--- config.mk ---
export PLATFORM = asap7
export DESIGN_NAME = debug_resp_tx
export DESIGN_NICKNAME = d
export VERILOG_FILES = /design/src/rtl/debug_resp_tx.sv
export SDC_FILE = /design/constraint.sdc
export NUM_CORES = 1
export LEC_CHECK = 0
export ABC_AREA = 1
export BUFFER_PORTS_ARGS = -buffer_cell BUFx4_ASAP7_75t_R
export CORE_UTILIZATION = 60
export CORNER = TC
export DETAILED_ROUTE_END_ITERATION = 8
export HOLD_SLACK_MARGIN = 2.0
export PLACE_DENSITY = 0.81
export SKIP_CTS_REPAIR_TIMING = 1
export SYNTH_ARGS = -nofsm -noshare
export SYNTH_HDL_FRONTEND = slang
export SYNTH_SLANG_ARGS = --single-unit
--- constraint.sdc ---
# times in ps, capacitances in fF
create_clock -name clk -period 280 [get_ports clk]
set_input_delay 42 -clock clk [delete_from_list [all_inputs] [get_ports clk]]
set_output_delay 42 -clock clk [all_outputs]
set_load 1 [all_outputs]
--- src/rtl/debug_resp_tx.sv ---
`timescale 1ns / 1ps
`default_nettype none
// +--------------------------------------------------------------------------+
// | Module   : debug_resp_tx                                                 |
// | Purpose  : Response path of the UART register debugger. Takes one        |
// |            read-result byte, formats it as two uppercase ASCII hex       |
// |            characters followed by CR LF (or "ER" CR LF on error), and    |
// |            serializes each character on the TX line as 8N1, LSB first.   |
// | Ports    : clk          - system clock, rising-edge active               |
// |            rst_n        - asynchronous active-low reset                  |
// |            i_resp_valid - response request from the command decoder      |
// |            o_resp_ready - request accepted when high (IDLE only)         |
// |            i_resp_data  - register value to report                       |
// |            i_resp_err   - report "ER" instead of the hex digits          |
// |            o_uart_tx    - registered serial line, idle high              |
// |            o_busy       - frame in progress (~o_resp_ready)              |
// | Options  : DEBUG_RESP_PROMPT_EN - when defined, a '>' prompt character   |
// |            is appended after LF (5 characters per frame).                |
// | Revision : 1.0 - initial release                                         |
// +--------------------------------------------------------------------------+
module debug_resp_tx #(
  parameter int CLK_FREQ  = 50000000,
  parameter int BAUD_RATE = 115200
) (
  input  logic       clk,
  input  logic       rst_n,
  input  logic       i_resp_valid,
  output logic       o_resp_ready,
  input  logic [7:0] i_resp_data,
  input  logic       i_resp_err,
  output logic       o_uart_tx,
  output logic       o_busy
);

  localparam int CLKS_PER_BIT = CLK_FREQ / BAUD_RATE;
  // Keep at least one counter bit so a degenerate 1-cycle bit still elaborates.
  localparam int CNT_W = (CLKS_PER_BIT > 1) ? $clog2(CLKS_PER_BIT) : 1;
  localparam logic [CNT_W-1:0] CNT_LAST = CNT_W'(CLKS_PER_BIT - 1);

`ifdef DEBUG_RESP_PROMPT_EN
  localparam int CHR_W = 3;
  localparam logic [CHR_W-1:0] CHR_LAST = 3'd4;
`else
  localparam int CHR_W = 2;
  localparam logic [CHR_W-1:0] CHR_LAST = 2'd3;
`endif

  typedef enum logic [1:0] {
    IDLE  = 2'd0,
    START = 2'd1,
    DATA  = 2'd2,
    STOP  = 2'd3
  } state_t;

  state_t           state_q, state_d;
  logic [CNT_W-1:0] baud_q,  baud_d;
  logic [2:0]       bit_q,   bit_d;
  logic [CHR_W-1:0] chr_q,   chr_d;
  logic [7:0]       shift_q, shift_d;
  logic [7:0]       data_q,  data_d;
  logic             err_q,   err_d;
  logic             tx_q,    tx_d;

  // ASCII uppercase hex digit.
  function automatic logic [7:0] hex_char(input logic [3:0] n);
    logic [7:0] c;
    if (n <= 4'd9) c = 8'h30 + {4'h0, n};
    else           c = 8'h37 + {4'h0, n};
    return c;
  endfunction

  // Character at position idx of the response line.
  function automatic logic [7:0] char_at(input logic [CHR_W-1:0] idx,
                                         input logic [7:0]       data,
                                         input logic             err);
    logic [7:0] c;
    case (idx)
      CHR_W'(0): c = err ? 8'h45 : hex_char(data[7:4]);
      CHR_W'(1): c = err ? 8'h52 : hex_char(data[3:0]);
      CHR_W'(2): c = 8'h0D;
`ifdef DEBUG_RESP_PROMPT_EN
      CHR_W'(3): c = 8'h0A;
      default:   c = 8'h3E;
`else
      default:   c = 8'h0A;
`endif
    endcase
    return c;
  endfunction

  always_comb begin
    state_d = state_q;
    baud_d  = baud_q;
    bit_d   = bit_q;
    chr_d   = chr_q;
    shift_d = shift_q;
    data_d  = data_q;
    err_d   = err_q;
    tx_d    = tx_q;

    case (state_q)
      IDLE: begin
        tx_d   = 1'b1;
        baud_d = '0;
        bit_d  = '0;
        chr_d  = '0;
        if (i_resp_valid) begin
          // Character 0 comes straight from the inputs so the start bit can
          // be driven on the handshake edge itself.
          data_d  = i_resp_data;
          err_d   = i_resp_err;
          shift_d = char_at('0, i_resp_data, i_resp_err);
          tx_d    = 1'b0;
          state_d = START;
        end
      end

      START: begin
        if (baud_q == CNT_LAST) begin
          baud_d  = '0;
          bit_d   = '0;
          tx_d    = shift_q[0];
          shift_d = {1'b0, shift_q[7:1]};
          state_d = DATA;
        end else begin
          baud_d = baud_q + CNT_W'(1);
        end
      end

      DATA: begin
        if (baud_q == CNT_LAST) begin
          baud_d = '0;
          if (bit_q == 3'd7) begin
            tx_d    = 1'b1;
            state_d = STOP;
          end else begin
            bit_d   = bit_q + 3'd1;
            tx_d    = shift_q[0];
            shift_d = {1'b0, shift_q[7:1]};
          end
        end else begin
          baud_d = baud_q + CNT_W'(1);
        end
      end

      STOP: begin
        if (baud_q == CNT_LAST) begin
          baud_d = '0;
          if (chr_q == CHR_LAST) begin
            tx_d    = 1'b1;
            state_d = IDLE;
          end else begin
            // Next character starts immediately: no idle gap inside a line.
            chr_d   = chr_q + CHR_W'(1);
            shift_d = char_at(chr_q + CHR_W'(1), data_q, err_q);
            tx_d    = 1'b0;
            state_d = START;
          end
        end else begin
          baud_d = baud_q + CNT_W'(1);
        end
      end

      default: begin
        tx_d    = 1'b1;
        state_d = IDLE;
      end
    endcase
  end

  always_ff @(posedge clk or negedge rst_n) begin
    if (!rst_n) begin
      state_q <= IDLE;
      baud_q  <= '0;
      bit_q   <= '0;
      chr_q   <= '0;
      shift_q <= '0;
      data_q  <= '0;
      err_q   <= 1'b0;
      tx_q    <= 1'b1;
    end else begin
      state_q <= state_d;
      baud_q  <= baud_d;
      bit_q   <= bit_d;
      chr_q   <= chr_d;
      shift_q <= shift_d;
      data_q  <= data_d;
      err_q   <= err_d;
      tx_q    <= tx_d;
    end
  end

  assign o_resp_ready = (state_q == IDLE);
  assign o_busy       = ~o_resp_ready;
  assign o_uart_tx    = tx_q;

endmodule
`default_nettype wire
==> results.py, run 1 <==
metrics = {
    "timing": {
        "fin_setup_tns_ps": 0,
        "finalSetupViolCount": 0,
        "max_freq_ghz": 3.83,
        "hold_slack_ps": 7.35,
        "finClkSkew_ps": 5.30,
        "slew_headroom_pct": 73.8,
        "rsz0062_at_grt": "false",
        "post-route-period-util_pct": 93.3,
        "drv_slew": 0,
        "finalHoldViolCount": 0,
        "tightestPinTransition_ps": 83.8,
        "period_minus_slack_ps": 261,
    },
    "logic_synthesis": {
        "syn_area_um2": 34.6,
        "synth_compound_area_share_pct": 22.2,
        "synthAdderAreaFrac_pct": 0,
        "synth_largest_area_cell": "DFFASRHQNx1",
        "ys_ff_latch": 33,
        "synth_cell_types": 29,
        "synth_simple_gate_area_share_pct": 30.5,
        "synth.avg_cell_area_um2": 0.130,
        "synth-xor-area-share_pct": 2.78,
        "synth_warnings": 1,
        "synth.yosys.seq_area_share_pct": 36.2,
        "synthCells": 266,
        "synthTopCellsByArea": "DFFASRHQNx1 36%, NOR2x1 10%, OAI21x1 9.8%",
        "synth_comb_area_leader": "simple AND/OR/NAND/NOR gates",
        "synth_top_area_share_pct": 36.2,
    },
    "placement": {
        "portBuffers": 14,
        "place_area_um2": 38.8,
        "dp_hpwl_um": 457,
        "gp_congestion": 0.533,
    },
    "final_layout": {
        "antenna_cells": 0,
        "drive_gt1_share_pct": 19.5,
        "finalInstanceArea_um2": 39.5,
        "final_common_cell": "NOR2x1",
        "area_delta_synth_final_pct": 14.3,
        "final_cell_mix": "41 x NOR2x1, 37 x INVx1, 33 x NAND2x1, 33 x DFFASRHQNx1, 33 x TIEHIx1",
        "nets": 334,
    },
    "cts": {
        "clk_latency_ps": 54,
        "cts_sinks": 33,
        "cts-root-buf": "BUFx2",
        "cts_tree": "done",
        "cts_max_path_buffers": 2,
        "cts_buffers": 5,
        "h-tree-depth": 2,
        "clk_pin_slew_ps": 37,
    },
    "power": {
        "swShare_pct": 35.9,
        "clockPowerShare_pct": 43.4,
        "combinationalPowerShare_pct": 8.9,
        "seqPwrFrac_pct": 47.7,
        "p_switching_mw": 0.0640,
        "p_int_mw": 0.114,
        "ir_worst_vdd_uv": 1310,
        "p_leak_nw": 34.8,
        "p_per_area_mw_per_mm2": 4510,
    },
    "grt": {
        "grt_first_pass_wirelength_um": 970,
        "grt_overflow": 0,
        "grt_max_degree": 34,
        "grt_util_all_layers_pct": 8.41,
        "grt_pass1_vias": 2123,
    },
    "floorplanning": {
        "dieWidth_um": 9.59,
        "ios": 15,
        "core_um2": 55.1,
        "die_y_um": 9.59,
        "die-area_um2": 92.0,
        "start_util_pct": 62.8,
        "std_cell_rows": 27,
    },
    "routing": {
        "avgRoutedWirePerCell_um": 1.49,
        "drtIter0Drc": 72,
        "avgViaCountPerCell": 6.05,
        "ant_nets": 0,
        "route.detailed.drc": 0,
        "vias": 2280,
        "routed_wl_um": 563,
        "drt-pass1-iter-count": 4,
    },
    "setup_path": {
        "cp-start-kind": "register",
        "path_max_fanout": 4,
        "worstSetupPathType": "reg2reg",
        "cp_data_required_time_ps": 322,
        "endpoint_kind": "register",
        "cp.arrival_ps": 303,
    },
    "status": {
        "outcome": "finished, final reports clean",
    },
    "hold_path": {
        "hp-class": "in2async",
    },
    "run": {
        "maxCapViolCount": 0,
    },
}
-- Yosys cell counts (all sizes together) --
cell type	count
OAI22	1
DFFASRHQN	33
BUF	7
AOI22	2
OR3	3
AND2	9
AOI21	14
NAND2	36
XNOR2	1
XOR2	5
AND4	1
NOR2	42
TIEHI	1
NOR3	3
OA21	8
OAI21	29
AND3	11
AO21	16
NAND3	4
INV	40
-- sequential cells by signal, summed over array words and instances, names as in the netlist --
register and cells:
baud_q 9, data_q 8, shift_q 7, bit_q 3, chr_q 2, state_q 2, err_q 1, o_uart_tx 1
-- metrics by stage --
step	setup WS (ps)	total power [mW]	util, %	instances
2_1_floorplan	24.4	0.0953	-	298
3_3_place_gp	30.3	0.104	70.5	368
3_5_place_dp	23.2	0.104	70.5	368
4_1_cts	20.7	0.179	71.6	376
5_1_grt	9.68	0.185	71.7	377
6_report	18.9	0.178	71.7	377
-- power by group through the flow --
stage / registers, mW / clock network (mW) / logic (mW)
2_1_floorplan: 0.0883 / 0 / 0.00701
3_3_place_gp: 0.0883 / 0 / 0.0154
3_5_place_dp: 0.0883 / 0 / 0.0155
4_1_cts: 0.0851 / 0.0785 / 0.0155
5_1_grt: 0.0850 / 0.0827 / 0.0169
6_report: 0.0851 / 0.0775 / 0.0158
-- worst max-delay path, cell delays in order (launching register included) --
cell and delay [ps]:
DFFASRHQNx1 79, NOR2x1 29, NAND3x1 28, NOR2x1 26
NAND2x1 24, NOR2x1 24, AND2x2 28, NOR2x1 10
-- area by class of cell --
type,instances,area [um2]
clock buffers,5,0.365
clock inverters,3,0.262
fillers,307,15.6
inverters,40,1.92
multi-input cells,185,19.2
flip-flops and latches,33,12.5
well taps,54,1.57
tie cells,33,1.44
repair buffers,24,2.29
-- routing by layer --
metal	track usage, %	up-vias	routed length [um]	part of all wire (%)
M7	0	-	0	0
M4	3.01	15	55	9.8
M2	20.5	1230	223	40
M6	0	0	0	0
M1	-	923	-	-
M5	1.91	0	13	2.3
M3	15.9	112	271	48
-- worst paths after layout --
kind / startpoint / to / cells after the start / slack, ps
max: baud_q[0]$_DFF_PN0_ / baud_q[8]$_DFF_PN0_ / 7 / 19
min: rst_n / baud_q[1]$_DFF_PN0_ / 2 / 7
max reg2reg: baud_q[0]$_DFF_PN0_ / baud_q[8]$_DFF_PN0_ / 7 / 19
min reg2reg: o_uart_tx$_DFFE_PN1P_ / o_uart_tx$_DFFE_PN1P_ / 1 / 60
max in group asynchronous: rst_n / o_uart_tx$_DFFE_PN1P_ / 2 / 215
min in group clk: i_resp_data[1] / data_q[1]$_DFFE_PN0P_ / 2 / 12
-- cells by family after synthesis --
group,count (synthesis)
compound gates,70
xor+xnor,6
buf+inv,47
flops,33
other cells,1
simple gates,109
Power figures use the tool's default switching activity.
==> run 2, diff against run 1 <==
--- a/config.mk
+++ b/config.mk
@@ -7,11 +7,14 @@
 export LEC_CHECK = 0
 export ABC_AREA = 1
 export BUFFER_PORTS_ARGS = -buffer_cell BUFx4_ASAP7_75t_R
-export CORE_UTILIZATION = 60
+export CELL_PAD_IN_SITES_DETAIL_PLACEMENT = 1
+export CELL_PAD_IN_SITES_GLOBAL_PLACEMENT = 2
+export CORE_UTILIZATION = 42
 export CORNER = TC
+export CTS_BUF_LIST = BUFx4_ASAP7_75t_R
 export DETAILED_ROUTE_END_ITERATION = 8
 export HOLD_SLACK_MARGIN = 2.0
-export PLACE_DENSITY = 0.81
+export PLACE_DENSITY_LB_ADDON = 0.1
 export SKIP_CTS_REPAIR_TIMING = 1
 export SYNTH_ARGS = -nofsm -noshare
 export SYNTH_HDL_FRONTEND = slang
==> results.py, run 2 (same netlist as run 1, synthesis figures left out) <==
metrics = {
    "placement": {
        "place_area_um2": 39.9,
        "portBuffers": 14,
        "dp_hpwl_um": 538,
        "preCtsSetupSlack_ps": 12.5,
        "gp_congestion": 0.559,
        "placed_cells": 388,
    },
    "timing": {
        "drv_slew": 0,
        "slew_headroom_pct": 68.7,
        "fin_setup_tns_ps": 0,
        "setup_ws_ps": 14.2,
        "finalSetupViolCount": 0,
        "finalHoldViolCount": 0,
        "period_minus_slack_ps": 266,
        "post-route-period-util_pct": 94.9,
        "rsz0062_at_grt": "false",
        "max_freq_ghz": 3.76,
        "finClkSkew_ps": 3.68,
        "tightestPinTransition_ps": 100,
    },
    "grt": {
        "grt_pass1_vias": 2354,
        "grt_max_degree": 34,
        "grt_util_all_layers_pct": 7.10,
        "grt_overflow": 0,
        "grt_first_pass_wirelength_mm": 1.10,
    },
    "setup_path": {
        "cp_data_required_time_ps": 238,
        "cp-start-kind": "register",
        "crit_chain": "AND2x4 -> BUFx3 -> BUFx4",
        "worstSetupPathType": "reg2out",
        "path_max_fanout": 9,
        "cp.arrival_ps": 224,
        "crit_slowest_cell": "DFFASRHQNx1",
        "endpoint_kind": "primary output",
        "cpPeakStageDelay_ps": 71,
    },
    "cts": {
        "cts-root-buf": "BUFx4",
        "cts_tree": "done",
        "cts_buffers": 5,
        "h-tree-depth": 2,
        "cts_max_path_buffers": 2,
        "clk_pin_slew_ps": 22,
        "clk_latency_ps": 55,
        "cts_sinks": 33,
    },
    "final_layout": {
        "multi_input_area_um2": 19.2,
        "area_delta_synth_final_pct": 17.5,
        "reg_top3": "baud_q (9), data_q (8), shift_q (7)",
        "final_common_cell": "NOR2x1",
        "ff_latch_area_um2": 12.5,
        "drive_gt1_share_pct": 21.5,
        "final-instance-count-excl-fill": 397,
        "finalInstanceArea_um2": 40.6,
        "nets": 342,
        "antenna_cells": 0,
        "fillerInstances": 579,
        "regMostFlops": "baud_q",
        "final_cell_mix": "41 x NOR2x1, 37 x INVx1, 33 x NAND2x1, 33 x DFFASRHQNx1, 33 x TIEHIx1",
        "largest_reg_flops": 9,
    },
    "power": {
        "p_leak_nw": 36.5,
        "p_per_area_mw_per_mm2": 4570,
        "ir_worst_vdd_uv": 1450,
    },
    "hold_path": {
        "hp-class": "in2async",
    },
    "routing": {
        "avgRoutedWirePerCell_um": 1.64,
        "ant_nets": 0,
        "drtIter0Drc": 26,
        "routed_wl_um": 653,
        "route.detailed.drc": 0,
        "vias": 2319,
        "avgViaCountPerCell": 5.84,
        "drt-pass1-iter-count": 3,
    },
    "status": {
        "outcome": "finished, final reports clean",
    },
    "floorplanning": {
        "core_um2": 80.4,
        "ios": 15,
        "std_cell_rows": 33,
        "start_util_pct": 43.0,
        "dieWidth_um": 11.1,
        "die_y_um": 11.1,
        "die-area_um2": 123,
    },
    "run": {
        "maxCapViolCount": 0,
    },
}
==> run 2: layer usage <==
layer  wire length, um  GRT usage [%]  vias to the layer above
M1                   -              -                      939
M2                 256           15.1                     1309
M3                 352           15.9                       56
M4                  30           1.58                       15
M5                  13           1.74                        0
M6                   0              0                        0
M7                   0              0                        -
==> run 2: cell type report <==
class | count | area share, %
multi-input combinational | 185 | 47.2
sequential | 33 | 30.8
timing repair buffer | 32 | 7.35
inverter | 40 | 4.73
tap | 66 | 4.73
tie | 33 | 3.55
clock buffer | 5 | 1.26
clock inverter | 3 | 0.430
==> run 2: path summary, 6_finish.rpt <==
| kind | from | endpoint | slack (ps) | cells past startpoint |
|---|---|---|---|---|
| setup reg to reg | baud_q[6]$_DFF_PN0_ | shift_q[4]$_DFFE_PN0P_ | 16 | 7 |
| min in group clk | i_resp_data[1] | data_q[1]$_DFFE_PN0P_ | 15 | 2 |
| hold / removal | rst_n | bit_q[0]$_DFFE_PN0P_ | 12 | 2 |
| setup / recovery | state_q[0]$_DFFE_PN0P_ | o_resp_ready | 14 | 3 |
| max in group asynchronous | rst_n | o_uart_tx$_DFFE_PN1P_ | 223 | 2 |
| hold reg to reg | o_uart_tx$_DFFE_PN1P_ | o_uart_tx$_DFFE_PN1P_ | 62 | 1 |
==> run 2: metrics by stage <==
stage,hold slack (ps),power [mW],util (%)
after detailed placement,61.4,0.104,49.6
after global placement,61.1,0.104,49.6
after floorplan,15.3,0.0953,-
after CTS,-2.03,0.188,50.5
after global routing,12.6,0.193,50.6
final,11.6,0.186,50.6
==> run 2: power by group <==
part	internal (mW)	leakage (nW)	switching, mW
Clock	0.0350	0.750	0.0494
Sequential	0.0856	5.18	0
Combinational	0.00561	30.6	0.0103
==> run 2: critical path, delay by kind of cell, from the launching register on <==
family	cells	cell delay (ps)
DFF	1	71
buffers and inverters	2	63
and+or+nand+nor	1	32
==> run 3, diff against run 2 <==
--- a/config.mk
+++ b/config.mk
@@ -9,7 +9,7 @@
 export BUFFER_PORTS_ARGS = -buffer_cell BUFx4_ASAP7_75t_R
 export CELL_PAD_IN_SITES_DETAIL_PLACEMENT = 1
 export CELL_PAD_IN_SITES_GLOBAL_PLACEMENT = 2
-export CORE_UTILIZATION = 42
+export CORE_UTILIZATION = 38
 export CORNER = TC
 export CTS_BUF_LIST = BUFx4_ASAP7_75t_R
 export DETAILED_ROUTE_END_ITERATION = 8
==> constraint.sdc (replaced) <==
# times in ps, capacitances in fF
create_clock -name clk -period 233 [get_ports clk]
set_input_delay 34.95 -clock clk [delete_from_list [all_inputs] [get_ports clk]]
set_output_delay 34.95 -clock clk [all_outputs]
set_load 1 [all_outputs]
==> results.py, run 3 (same netlist as run 1, synthesis figures left out) <==
metrics = {
    "status": {
        "outcome": "finished with violations",
        "violations": "setup timing",
    },
    "routing": {
        "ant_nets": 0,
        "routed_wl_um": 742,
        "route.detailed.drc": 0,
        "drtIter0Drc": 27,
        "avgViaCountPerCell": 5.66,
        "drt-m2-wl_um": 297,
        "wl_m4_um": 27,
        "avgRoutedWirePerCell_um": 1.63,
        "drt-pass1-iter-count": 2,
        "vias": 2568,
        "wl_m3_um": 402,
        "highest_layer": "M5",
    },
    "hold_path": {
        "hp-class": "in2async",
    },
    "floorplanning": {
        "core_um2": 89.8,
        "std_cell_rows": 35,
        "die_y_um": 11.5,
        "ios": 15,
        "die-area_um2": 133,
        "dieWidth_um": 11.5,
        "start_util_pct": 38.5,
    },
    "setup_path": {
        "endpoint_kind": "register",
        "rr_endpoint": "chr_q[0]$_DFFE_PN0P_",
        "reg2reg_from": "baud_q[0]$_DFF_PN0_",
        "cp_data_required_time_ps": 272,
        "cp.arrival_ps": 290,
        "worstSetupPathType": "reg2reg",
        "rr_worst_depth": 8,
        "cp-start-kind": "register",
        "path_max_fanout": 7,
        "r2r_slack_ps": -17,
    },
    "final_layout": {
        "area_delta_synth_final_pct": 34.9,
        "drive_gt1_share_pct": 34.9,
        "post-route-util_pct": 51.9,
        "regMostFlops": "baud_q",
        "final-instance-count-excl-fill": 454,
        "antenna_cells": 0,
        "largest_reg_flops": 9,
        "reg_top3": "baud_q (9), data_q (8), shift_q (7)",
        "final_cell_mix": "61 x BUFx3, 39 x NOR2x1, 35 x INVx1",
        "final_common_cell": "BUFx3",
        "nets": 395,
    },
    "power": {
        "ir_worst_vdd_uv": 1990,
        "total_power_mw": 0.231,
        "p_leak_nw": 50.1,
        "p_per_area_mw_per_mm2": 4950,
    },
    "timing": {
        "rsz0062_at_grt": "true",
        "slew_headroom_pct": 71.9,
        "post-route-period-util_pct": 107,
        "period_minus_slack_ps": 250,
        "drv_slew": 0,
        "finClkSkew_ps": 3.29,
        "hold_slack_ps": 6.54,
        "max_freq_ghz": 4.00,
        "tightestPinTransition_ps": 89.9,
        "finalSetupViolCount": 22,
        "finalHoldViolCount": 0,
        "setup_ws_ps": -17.3,
    },
    "grt": {
        "grt_first_pass_wirelength_mm": 1.19,
        "grt_overflow": 0,
        "grt_pass1_vias": 2529,
        "grt_max_degree": 34,
        "grt_util_all_layers_pct": 6.93,
    },
    "cts": {
        "clk_latency_ps": 55,
        "cts_buffers": 5,
        "cts_sinks": 33,
        "cts_tree": "done",
        "h-tree-depth": 2,
        "cts-root-buf": "BUFx4",
        "clk_pin_slew_ps": 22,
        "cts_max_path_buffers": 2,
    },
    "placement": {
        "dp_hpwl_um": 579,
        "placed_cells": 428,
        "preCtsSetupSlack_ps": -19.4,
        "portBuffers": 14,
        "gp_congestion": 0.530,
    },
    "run": {
        "maxCapViolCount": 0,
    },
}
-- run 3: cell types whose count changed in the layout (fill, tap and decap cells not counted), moves of 2 or more --
cell     change
BUFx3       +44
BUFx6f       +8
NAND2x1      -4
NAND2x2      +4
INVx1        -2
NOR2x1       -2
NOR2x2       +2
-- run 3: how the worst max path moves through the flow --
stage          slack (ps)                    from                endpoint
6_report              -17     baud_q[0]$_DFF_PN0_    chr_q[0]$_DFFE_PN0P_
5_1_grt               -24     baud_q[3]$_DFF_PN0_    chr_q[0]$_DFFE_PN0P_
4_1_cts               -28  state_q[0]$_DFFE_PN0P_            o_resp_ready
3_5_place_dp          -19     baud_q[1]$_DFF_PN0_    chr_q[0]$_DFFE_PN0P_
3_3_place_gp          -14     baud_q[1]$_DFF_PN0_    chr_q[0]$_DFFE_PN0P_
2_1_floorplan         -22  state_q[1]$_DFFE_PN0P_  state_q[0]$_DFFE_PN0P_
-- run 3: cell type report --
class                           count  area, um2
Clock inverter                      2      0.117
Timing Repair Buffer               85       8.28
Fill cell                         675       43.2
Multi-Input combinational cell    185       19.7
Clock buffer                        6      0.612
Sequential cell                    33       12.5
Tap cell                           70       2.04
Inverter                           40       1.97
Tie cell                           33       1.44
-- run 3: stage by stage --
step | setup TNS (ps) | area (um2)
2_1_floorplan | -218 | 36.0
3_3_place_gp | -129 | 43.3
3_5_place_dp | -199 | 43.3
4_1_cts | -237 | 44.1
5_1_grt | -407 | 46.6
6_report | -182 | 46.6
-- run 3: power by group --
part / total (mW) / switching (mW) / internal [mW]
logic: 0.0203 / 0.0128 / 0.00743
registers: 0.103 / 0 / 0.103
clock network: 0.108 / 0.0594 / 0.0485
total: 0.231 / 0.0722 / 0.159
-- run 3: critical path, cell delays in order, from the launching register on --
cell         delay, ps
DFFASRHQNx1         63
BUFx3               24
NOR2x1              12
NAND3x1             13
OAI21x1             45
BUFx3               38
AND2x4              24
NAND2x2              9
OAI21x1              7
-- run 3: metal layers --
metal / track usage (%) / up-vias
M7: 0 / -
M6: 0 / 0
M5: 1.36 / 0
M4: 1.58 / 16
M3: 15.5 / 55
M2: 14.8 / 1453
M1: - / 1044
